### config.mk
export PLATFORM = ihp-sg13g2
export DESIGN_NAME = ula_operation_sequencer
export DESIGN_NICKNAME = d
export VERILOG_FILES = /design/src/rtl/ula_operation_sequencer.sv
export SDC_FILE = /design/constraint.sdc
export NUM_CORES = 1
export LEC_CHECK = 0
export ABC_AREA = 1
export BUFFER_PORTS_ARGS = -buffer_cell sg13g2_buf_2
export CORE_MARGIN = 35
export CORE_UTILIZATION = 56
export CTS_CLUSTER_DIAMETER = 30
export DETAILED_ROUTE_END_ITERATION = 8
export PLACE_DENSITY = 0.86
export SLEW_MARGIN = 20
export SYNTH_ARGS = -nofsm -noshare
export SYNTH_HDL_FRONTEND = slang
export SYNTH_SLANG_ARGS = --single-unit
### constraint.sdc
create_clock -name clk -period 1.5 [get_ports clk]
set_input_delay 0 -clock clk [delete_from_list [all_inputs] [get_ports clk]]
set_output_delay 0 -clock clk [all_outputs]
set_load 0.02 [all_outputs]
### src/rtl/ula_operation_sequencer.sv
// ULA operation sequencer: loads operands A and B, then the operation select and carry, from
// four shared switches, one button press at a time. It drives them onto the ULA inputs and
// lets the combinational result settle. It then snapshots the result and flags for display.
// Optional feature macro: ULA_SEQ_ACC_EN (confirm in DONE feeds result[3:0] back into A).
module ula_operation_sequencer #(
    parameter int unsigned SETTLE_CYCLES = 2,
    parameter int unsigned CNT_W         = 4
) (
    input  logic       clk,
    input  logic       rst,
    input  logic [3:0] sw,
    input  logic       btn_confirm,
    input  logic       btn_cancel,
    output logic [3:0] A,
    output logic [3:0] B,
    output logic [2:0] Sel,
    output logic       Cin,
    output logic       Bin,
    input  logic [7:0] S_in,
    input  logic       Z_in,
    input  logic       OV_in,
    input  logic       COUT_in,
    input  logic       ERR_in,
    output logic [7:0] result,
    output logic [3:0] flags,
    output logic       done,
    output logic       busy,
    output logic [2:0] state
);

    typedef enum logic [2:0] {
        StLoadA  = 3'd0,
        StLoadB  = 3'd1,
        StLoadOp = 3'd2,
        StExec   = 3'd3,
        StDone   = 3'd4
    } state_e;

    localparam logic [CNT_W-1:0] CntLast = CNT_W'(SETTLE_CYCLES - 1);

    state_e           state_q, state_d;
    logic [3:0]       a_q, a_d;
    logic [3:0]       b_q, b_d;
    logic [2:0]       sel_q, sel_d;
    logic             carry_q, carry_d;
    logic [7:0]       result_q, result_d;
    logic [3:0]       flags_q, flags_d;
    logic             done_q, done_d;
    logic             busy_q, busy_d;
    logic [CNT_W-1:0] cnt_q, cnt_d;
    logic             cfm_prev_q, can_prev_q;

    logic cfm, can, clear_ops;

    // Rising-edge detect so a held button acts only once.
    assign cfm = btn_confirm & ~cfm_prev_q;
    assign can = btn_cancel & ~can_prev_q;

    // State and datapath registers, synchronous reset.
    always_ff @(posedge clk) begin
        if (rst) begin
            state_q    <= StLoadA;
            a_q        <= '0;
            b_q        <= '0;
            sel_q      <= '0;
            carry_q    <= 1'b0;
            result_q   <= '0;
            flags_q    <= '0;
            done_q     <= 1'b0;
            busy_q     <= 1'b0;
            cnt_q      <= '0;
            cfm_prev_q <= 1'b0;
            can_prev_q <= 1'b0;
        end else begin
            state_q    <= state_d;
            a_q        <= a_d;
            b_q        <= b_d;
            sel_q      <= sel_d;
            carry_q    <= carry_d;
            result_q   <= result_d;
            flags_q    <= flags_d;
            done_q     <= done_d;
            busy_q     <= busy_d;
            cnt_q      <= cnt_d;
            cfm_prev_q <= btn_confirm;
            can_prev_q <= btn_cancel;
        end
    end

    // Next-state and register-update logic; cancel outranks confirm outside EXEC.
    always_comb begin
        state_d   = state_q;
        a_d       = a_q;
        b_d       = b_q;
        sel_d     = sel_q;
        carry_d   = carry_q;
        result_d  = result_q;
        flags_d   = flags_q;
        done_d    = 1'b0;
        cnt_d     = cnt_q;
        clear_ops = 1'b0;

        case (state_q)
            StLoadA: begin
                if (can) begin
                    clear_ops = 1'b1;
                end else if (cfm) begin
                    a_d     = sw;
                    state_d = StLoadB;
                end
            end
            StLoadB: begin
                if (can) begin
                    clear_ops = 1'b1;
                end else if (cfm) begin
                    b_d     = sw;
                    state_d = StLoadOp;
                end
            end
            StLoadOp: begin
                if (can) begin
                    clear_ops = 1'b1;
                end else if (cfm) begin
                    sel_d   = sw[2:0];
                    carry_d = sw[3];
                    cnt_d   = '0;
                    state_d = StExec;
                end
            end
            StExec: begin
                // Cancel is ignored here; the operation always runs to completion.
                cnt_d = cnt_q + CNT_W'(1);
                if (cnt_q == CntLast) begin
                    result_d = S_in;
                    flags_d  = {ERR_in, COUT_in, OV_in, Z_in};
                    done_d   = 1'b1;
                    state_d  = StDone;
                end
            end
            StDone: begin
                if (can) begin
                    clear_ops = 1'b1;
                end else if (cfm) begin
`ifdef ULA_SEQ_ACC_EN
                    a_d     = result_q[3:0];
                    state_d = StLoadB;
`else
                    state_d = StLoadA;
`endif
                end
            end
            default: state_d = StLoadA;
        endcase

        if (clear_ops) begin
            a_d     = '0;
            b_d     = '0;
            sel_d   = '0;
            carry_d = 1'b0;
            state_d = StLoadA;
        end

        busy_d = (state_d == StExec);
    end

    assign A      = a_q;
    assign B      = b_q;
    assign Sel    = sel_q;
    assign Cin    = carry_q;
    assign Bin    = carry_q;
    assign result = result_q;
    assign flags  = flags_q;
    assign done   = done_q;
    assign busy   = busy_q;
    assign state  = state_q;

endmodule

==> results of run 1 <==
==> area by class of cell <==
| type | count | area share, % |
|---|---|---|
| multi-input cells | 120 | 25.2 |
| tie cells | 35 | 6.09 |
| clock inverters | 5 | 0.653 |
| inverters | 26 | 3.57 |
| repair buffers | 78 | 20.3 |
| flip-flops and latches | 35 | 41.1 |
| clock buffers | 9 | 3.13 |
==> sequential cells by signal, summed over array words and instances (netlist names), 3 cells and up <==
name,count
result,8
A,4
B,4
cnt_q,4
flags,4
Sel,3
state,3
==> path summary, 6_finish.rpt <==
kind / from / cells after the start / endpoint / slack [ps]
hold reg to reg: cnt_q[3] / 1 / cnt_q[3] / 310
hold / removal: cnt_q[3] / 1 / cnt_q[3] / 310
setup / recovery: state[1] / 7 / result[2] / 250
setup reg to reg: state[1] / 7 / result[2] / 250
==> logic make-up (layout without fill, tap and decap cells) <==
group	count (synthesis)	count (layout)	share of synthesized area, %
AND/OR/NAND/NOR	77	77	20.7
AO/OA/AOI/OAI	43	43	14.3
flip-flops	35	35	57.2
buffers and inverters	31	118	7.57
other	1	35	0.242
==> metal layers <==
metal   wire length [um]  part of all wire, %
Metal5                 0                    0
Metal4               193                  2.7
Metal3              2690                   37
Metal2              4330                   60
==> power by group through the flow <==
stage	clock (uW)	sequential [uW]	combinational, uW
6_report	454	1280	118
5_1_grt	493	1270	129
4_1_cts	458	1280	113
3_5_place_dp	0	1290	80.7
3_3_place_gp	0	1290	79.0
2_1_floorplan	0	1290	43.8
==> what timing repair did <==
item,in CTS,in global routing
hold buffers,21,0
endpoints found under the hold margin,29,0
gates resized for setup,0,0
setup endpoints to repair,0,0
==> cells in the final DEF, fill, tap and decap left out, types with 2 or more instances in the layout <==
master         count
dlygate4sd3_1     21
buf_1              8
buf_2             49
a21oi_1           22
nor3_1             5
nor2_1            28
dfrbpq_1          35
nor2_2             4
nor2b_1           10
nand2_2            2
nand2_1           21
tiehi             35
inv_1             29
o21ai_1           14
buf_4              9
nand3_1            5
a21oi_2            7
==> stage by stage <==
stage	cells	setup WS, ps
6_report	308	252
4_1_cts	308	272
3_5_place_dp	273	290
3_3_place_gp	273	348
5_1_grt	308	144
2_1_floorplan	221	463
==> results.tsv, run 1 <==
metric	value	unit
outcome	completed	
cts_setup_buffers	0	
multi_input_area	1050	um^2
crit_arrival	1350	ps
synth_common_cells	dfrbpq_1, nor2_1, inv_1	
worstPathMaxFanout	8	
yosys.area.top_type_share	57.2	%
drive_above_1_share	23.7	%
critPathLaunchType	register	
syn_area	3000	um^2
worstPathCellList	inv_4 > nor2_2 > nand2_2 > nor2_2 > buf_1 > buf_1 > a21oi_2	
nets	325	
synth-main-ff-cell	dfrbpq_1	
port_buffers	49	
path_delay_family	buffers and inverters	
nFillCells	176	
design_area	4170	um^2
p_leak	0.0822	uW
hold_class	reg2reg	
finalCritPeriodShare	83.2	%
dp_hpwl	5350	um
viasPerCell	5.01	
ys_ff_latch	35	
avgSynthCellArea	16.0	um^2
grt_pass1_vias	1544	
clock_power_share	24.6	%
finalPower	1850	uW
diodes	0	
metal2_usage	13.8	%
htree_levels	3	
ys_warn_count	1	
slew_viol_final	0	
drv_cap	0	
core	4960	um^2
slowest_stage	dfrbpq_1	
row_count	18	
yosysSeqAreaShare	57.2	%
syn_inst	187	
areaGrowthSynthToFinish	39.1	%
worst_pin_slew	181	ps
routedWlPerCell	23.4	um
min_period	1250	ps
grt_usage	4.88	%
cp_num_buf_inv	3	
antenna_found_initial	0	
p_sw	288	uW
drtAntennaViolNets	0	
grt_pass1_wl	10600	um
power.share.sequential	69.0	%
busiest_layer	Metal2	
rsz0062_at_grt	false	
skew	5.58	ps
drv_fanout	0	
clockRootBuffer	buf_4	
initial_core_util	60.4	%
nWellTaps	0	
fin_util	84.0	%
use_metal4	0	%
path_class	reg2reg	
cts_buffers	9	
setup_violations	0	
ir_drop	0.00604	V
ios	50	
clk_latency	220	ps
die_area	20500	um^2
endpoint_kind	register	
grt_max_degree	9	
worst_hold_slack	311	ps
synthDistinctLibCells	21	
cts_tree	built	
via_count	1544	
synth_top_cells_by_area	dfrbpq_1, nor2_1, a21oi_1	
switching_share	15.6	%
power_density	443	nW/um^2
die_y	143	um
tns	0	ps
path_clk_slew	40	ps
cp.required	1600	ps
intPower	1560	uW
regArea	1710	um^2
post-synth-top-area-cell	dfrbpq_1	
cpPeakStageDelay	270	ps
cts_max_path_buffers	2	
comb_power_share	6.4	%
drt_iter0_markers	87	
wirelength	7220	um
fmaxAchievable	0.801	GHz
yosysMostFrequentCell	dfrbpq_1	
finalHoldViolCount	0	
die_w	143	um
grt-ovfl-total	0	
drt_pass1_iterations	4	
max_slew_margin	92.8	%
route.detailed.drc	0	
gp_congestion	0.500	
use_metal3	6.51	%
cts_sinks	35	
dpl_cell_area	3670	um^2
Power figures use the tool's default switching activity.
==> run 2: changes to the inputs <==
--- a/config.mk
+++ b/config.mk
@@ -8,10 +8,10 @@
 export ABC_AREA = 1
 export BUFFER_PORTS_ARGS = -buffer_cell sg13g2_buf_2
 export CORE_MARGIN = 35
-export CORE_UTILIZATION = 56
+export CORE_UTILIZATION = 52
 export CTS_CLUSTER_DIAMETER = 30
 export DETAILED_ROUTE_END_ITERATION = 8
-export PLACE_DENSITY = 0.86
+export PLACE_DENSITY = 0.81
 export SLEW_MARGIN = 20
 export SYNTH_ARGS = -nofsm -noshare
 export SYNTH_HDL_FRONTEND = slang
==> constraint.sdc (replaced) <==
create_clock -name clk -period 1.2 [get_ports clk]
set_input_delay 0 -clock clk [delete_from_list [all_inputs] [get_ports clk]]
set_output_delay 0 -clock clk [all_outputs]
set_load 0.02 [all_outputs]
==> results.tsv, run 2 (synthesized netlist as in run 1, its figures left out) <==
metric	value	unit	change
cp.required	1280	ps	-320 ps
die_y	146	um	+1.9%
initial_core_util	55.0	%	-5.4 points
drv_cap	0		unchanged
drive_above_1_share	25.2	%	+1.5 points
endpoint_kind	register		
largest_reg_flops	8		unchanged
cp_common_cell	nor2_2		
setup_violations	0		unchanged
layout_common_cells	buf_2, dfrbpq_1, tiehi		
cts_tree	built		
nFillCells	240		+36%
die_w	146	um	+1.9%
ios	50		unchanged
regArea	1710	um^2	unchanged
routedWlPerCell	22.3	um	-5.0%
cts_max_path_buffers	2		unchanged
htree_levels	3		unchanged
grt_pass1_vias	1538		-0.39%
min_period	1080	ps	-164 ps
crit_arrival	1170	ps	-180 ps
path_class	reg2reg		
via_count	1507		-2.4%
p_leak	0.106	uW	+29%
nWellTaps	0		unchanged
path_delay_family	simple AND/OR/NAND/NOR gates		
die_area	21300	um^2	+3.9%
fmaxAchievable	0.923	GHz	+15%
wirelength	6880	um	-4.7%
cts_setup_buffers	0		unchanged
grt_usage	4.42	%	-0.46 points
antenna_found_initial	0		unchanged
clk_latency	220	ps	about the same
grt_pass1_wl	10400	um	-1.6%
drt_iter0_markers	45		-48%
grt-ovfl-total	0		unchanged
dp_hpwl	5420	um	+1.5%
cts_sinks	35		unchanged
areaGrowthSynthToFinish	39.6	%	
critPathLaunchType	register		
drt_pass1_iterations	4		unchanged
drv_fanout	0		unchanged
hold_class	reg2reg		
row_count	19		+1
ir_drop	0.00414	V	-32%
worstPathMaxFanout	7		-1
cpPeakStageDelay	270	ps	about the same
finalCritPeriodShare	90.3	%	+7.1 points
multi_input_area	1050	um^2	unchanged
port_buffers	49		unchanged
grt_max_degree	9		unchanged
outcome	completed		
max_slew_margin	93.3	%	+0.57 points
viasPerCell	4.88		-2.7%
drtAntennaViolNets	0		unchanged
slew_viol_final	0		unchanged
route.detailed.drc	0		unchanged
worstPathCellList	inv_4 > nor2_2 > nand2_1 > nor2_2 > buf_2 > a21oi_1 > nor2_1		
final_common_cell	buf_2		
rsz0062_at_grt	false		
diodes	0		unchanged
skew	4.78	ps	-0.798 ps
path_clk_slew	40	ps	about the same
cp_num_buf_inv	2		-1
clockRootBuffer	buf_4		
slowest_stage	dfrbpq_1		
worst_hold_slack	306	ps	-4.57 ps
reg2reg_slack	120	ps	-140 ps
gp_congestion	0.511		+2.2%
core	5450	um^2	+9.7%
tns	0	ps	unchanged
power_density	550	nW/um^2	+24%
finalHoldViolCount	0		unchanged
worst_pin_slew	167	ps	-14.3 ps
nets	326		+0.31%
finalPower	2300	uW	+25%
cts_buffers	9		unchanged
## run 2: worst reg2reg max path, stage delays in order, from the launching register on
cell	delay [ps]
dfrbpq_1	270
inv_4	50
nor2_2	80
nand2_1	100
nor2_2	140
buf_2	140
a21oi_1	80
nor2_1	90
## run 2: path summary, 6_finish.rpt
kind	start	to	cells after the start
setup / recovery	state[1]	Sel[0]	7
hold / removal	B[1]	B[1]	2
setup reg to reg	state[1]	Sel[0]	7
hold reg to reg	B[1]	B[1]	2
## run 2: cell type report
| class | count | share of cell area, % |
|---|---|---|
| Multi-Input combinational cell | 120 | 25.1 |
| Sequential cell | 35 | 41.0 |
| Inverter | 26 | 3.55 |
| Tie cell | 35 | 6.07 |
| Clock buffer | 9 | 3.12 |
| Timing Repair Buffer | 79 | 20.6 |
| Clock inverter | 5 | 0.650 |
## run 2: routing by layer
layer	vias up	routed length, um	track usage [%]
Metal1	826	-	-
Metal2	655	4180	12.2
Metal3	26	2580	6.08
Metal4	0	117	0
Metal5	-	0	0
## run 2: where the power goes
part / internal (uW) / switching, uW / total, uW
clock network: 287 / 274 / 561
logic: 75.2 / 70.8 / 146
registers: 1590 / 5.59 / 1590
## run 2: what timing repair did
action                    CTS  global route
hold buffers               21             0
hold endpoints to repair   29             0
resized for setup           0             0
## run 2: through the flow
stage	setup WS, ps	std cells	utilization, %	instance area (um^2)
after global placement	171	274	67.7	3690
final	116	309	76.8	4190
after CTS	105	309	76.8	4190
after detailed placement	129	274	67.7	3690
after global routing	21.6	309	76.8	4190
after floorplan	163	221	-	3240
==> run 3: changes to the inputs <==
--- a/config.mk
+++ b/config.mk
@@ -11,6 +11,7 @@
 export CORE_UTILIZATION = 52
 export CTS_CLUSTER_DIAMETER = 30
 export DETAILED_ROUTE_END_ITERATION = 8
+export MAX_ROUTING_LAYER = Metal4
 export PLACE_DENSITY = 0.81
 export SLEW_MARGIN = 20
 export SYNTH_ARGS = -nofsm -noshare
==> results.tsv, run 3 (synthesized netlist as in run 1, its figures left out) <==
metric	value	unit	change
drt_pass1_iterations	4		unchanged
dp_hpwl	5420	um	unchanged
path_class	reg2reg		
min_path_cells	1		-1
critPathLaunchType	register		
gp_congestion	0.632		+24%
routedWlPerCell	22.3	um	+0.35%
power_density	550	nW/um^2	about the same
clk_latency	220	ps	about the same
areaGrowthSynthToFinish	39.6	%	unchanged
outcome	completed		
cts_buffers	9		unchanged
port_buffers	49		unchanged
via_count	1489		-1.2%
wirelength_metal2	4090	um	-2.2%
dpl_cell_area	3690	um^2	unchanged
cts_resized	0		unchanged
cpPeakStageDelay	270	ps	about the same
cts_max_path_buffers	2		unchanged
drt_iter0_markers	56		+24%
nets	326		unchanged
wl_metal3	2590	um	+0.47%
die_y	146	um	unchanged
worst_pin_slew	165	ps	-2.18 ps
ios	50		unchanged
setup_violations	0		unchanged
wirelength	6900	um	+0.35%
reg2reg_to	Sel[0]		
reg2regPathDepth	7		unchanged
diodes	0		unchanged
hp-start	cnt_q[3]		
worstPathMaxFanout	7		unchanged
cts_tree	built		
grt_usage	6.10	%	+1.7 points
finalHoldViolCount	0		unchanged
dr_wl_metal4	220	um	+88%
min_to	cnt_q[3]		
initial_core_util	55.0	%	unchanged
cp_common_cell	nor2_2		
drive_above_1_share	25.2	%	unchanged
htree_levels	3		unchanged
route.detailed.drc	0		unchanged
path_clk_slew	40	ps	about the same
row_count	19		unchanged
nWellTaps	0		unchanged
p_leak	0.106	uW	unchanged
min_period	1090	ps	+7.97 ps
final_common_cell	buf_2		
reg2reg_from	state[1]		
rsz0062_at_grt	false		
grt_max_degree	9		unchanged
ir_drop	0.00414	V	about the same
hold_class	reg2reg		
nFillCells	240		unchanged
skew	4.16	ps	-0.620 ps
design_area	4190	um^2	unchanged
viasPerCell	4.82		-1.2%
die_area	21300	um^2	unchanged
crit_arrival	1180	ps	about the same
drv_fanout	0		unchanged
finalCritPeriodShare	91.0	%	+0.66 points
die_w	146	um	unchanged
layout_common_cells	buf_2, dfrbpq_1, tiehi		
cts_sinks	35		unchanged
grt_pass1_wl	10400	um	+0.28%
drtAntennaViolNets	0		unchanged
worstPathCellList	inv_4 > nor2_2 > nand2_1 > nor2_2 > buf_2 > a21oi_1 > nor2_1		
slew_viol_final	0		unchanged
grt_pass1_vias	1556		+1.2%
endpoint_kind	register		
drv_cap	0		unchanged
max_slew_margin	93.4	%	about the same
cp.required	1280	ps	about the same
grt-ovfl-total	0		unchanged
fmaxAchievable	0.916	GHz	-0.73%
slowest_stage	dfrbpq_1		
clockRootBuffer	buf_4		
reg2reg_slack	110	ps	about the same
tns	0	ps	unchanged
core	5450	um^2	unchanged
antenna_found_initial	0		unchanged
largest_reg_flops	8		unchanged
-- run 3: layout make-up --
cell class	count	area [um^2]	share of cell area [%]
tie	35	254	6.07
multi-input combinational	120	1050	25.1
sequential	35	1710	41.0
timing repair buffer	79	862	20.6
clock buffer	9	131	3.12
inverter	26	149	3.55
clock inverter	5	27.2	0.650
-- run 3: metrics by stage --
stage / std cells / worst slack (ps) / util (%) / total power, uW / hold slack (ps)
2_1_floorplan: 221 / 163 / - / 1670 / 52.7
3_3_place_gp: 274 / 171 / 67.7 / 1710 / 166
3_5_place_dp: 274 / 129 / 67.7 / 1710 / 167
4_1_cts: 309 / 105 / 76.8 / 2310 / 302
5_1_grt: 309 / 21.5 / 76.8 / 2370 / 303
6_report: 309 / 108 / 76.8 / 2300 / 303
-- run 3: report_power, final --
part,switching [uW],internal [uW]
Combinational,71.2,75.2
Clock,274,287
Sequential,5.72,1590
Total,351,1950
-- run 3: routing by layer --
layer | GRT usage (%) | part of all wire, %
Metal2 | 12.2 | 59
Metal3 | 6.08 | 38
Metal4 | 0 | 3.2
Metal5 | - | 0
-- run 3: worst max-delay path, delay by kind of cell, from the launching register on --
family	cells	cell delay (ps)
and+or+nand+nor	4	410
AOI/OAI and AO/OA	1	80
DFF	1	270
buffers and inverters	2	200
-- run 3: worst max path at each step --
stage | to | depth (start not counted) | slack [ps] | start
2_1_floorplan | flags[0] | 7 | 160 | state[1]
3_3_place_gp | Sel[0] | 8 | 170 | state[1]
3_5_place_dp | Sel[0] | 7 | 130 | state[1]
4_1_cts | Sel[0] | 7 | 110 | state[1]
5_1_grt | Sel[0] | 7 | 20 | state[1]
6_report | Sel[0] | 7 | 110 | state[1]
-- run 3: timing repair --
item | CTS | global route
setup buffers | 0 | 0
hold buffers | 21 | 0
hold endpoints to repair | 29 | 0
endpoints found under the setup margin | 0 | 0
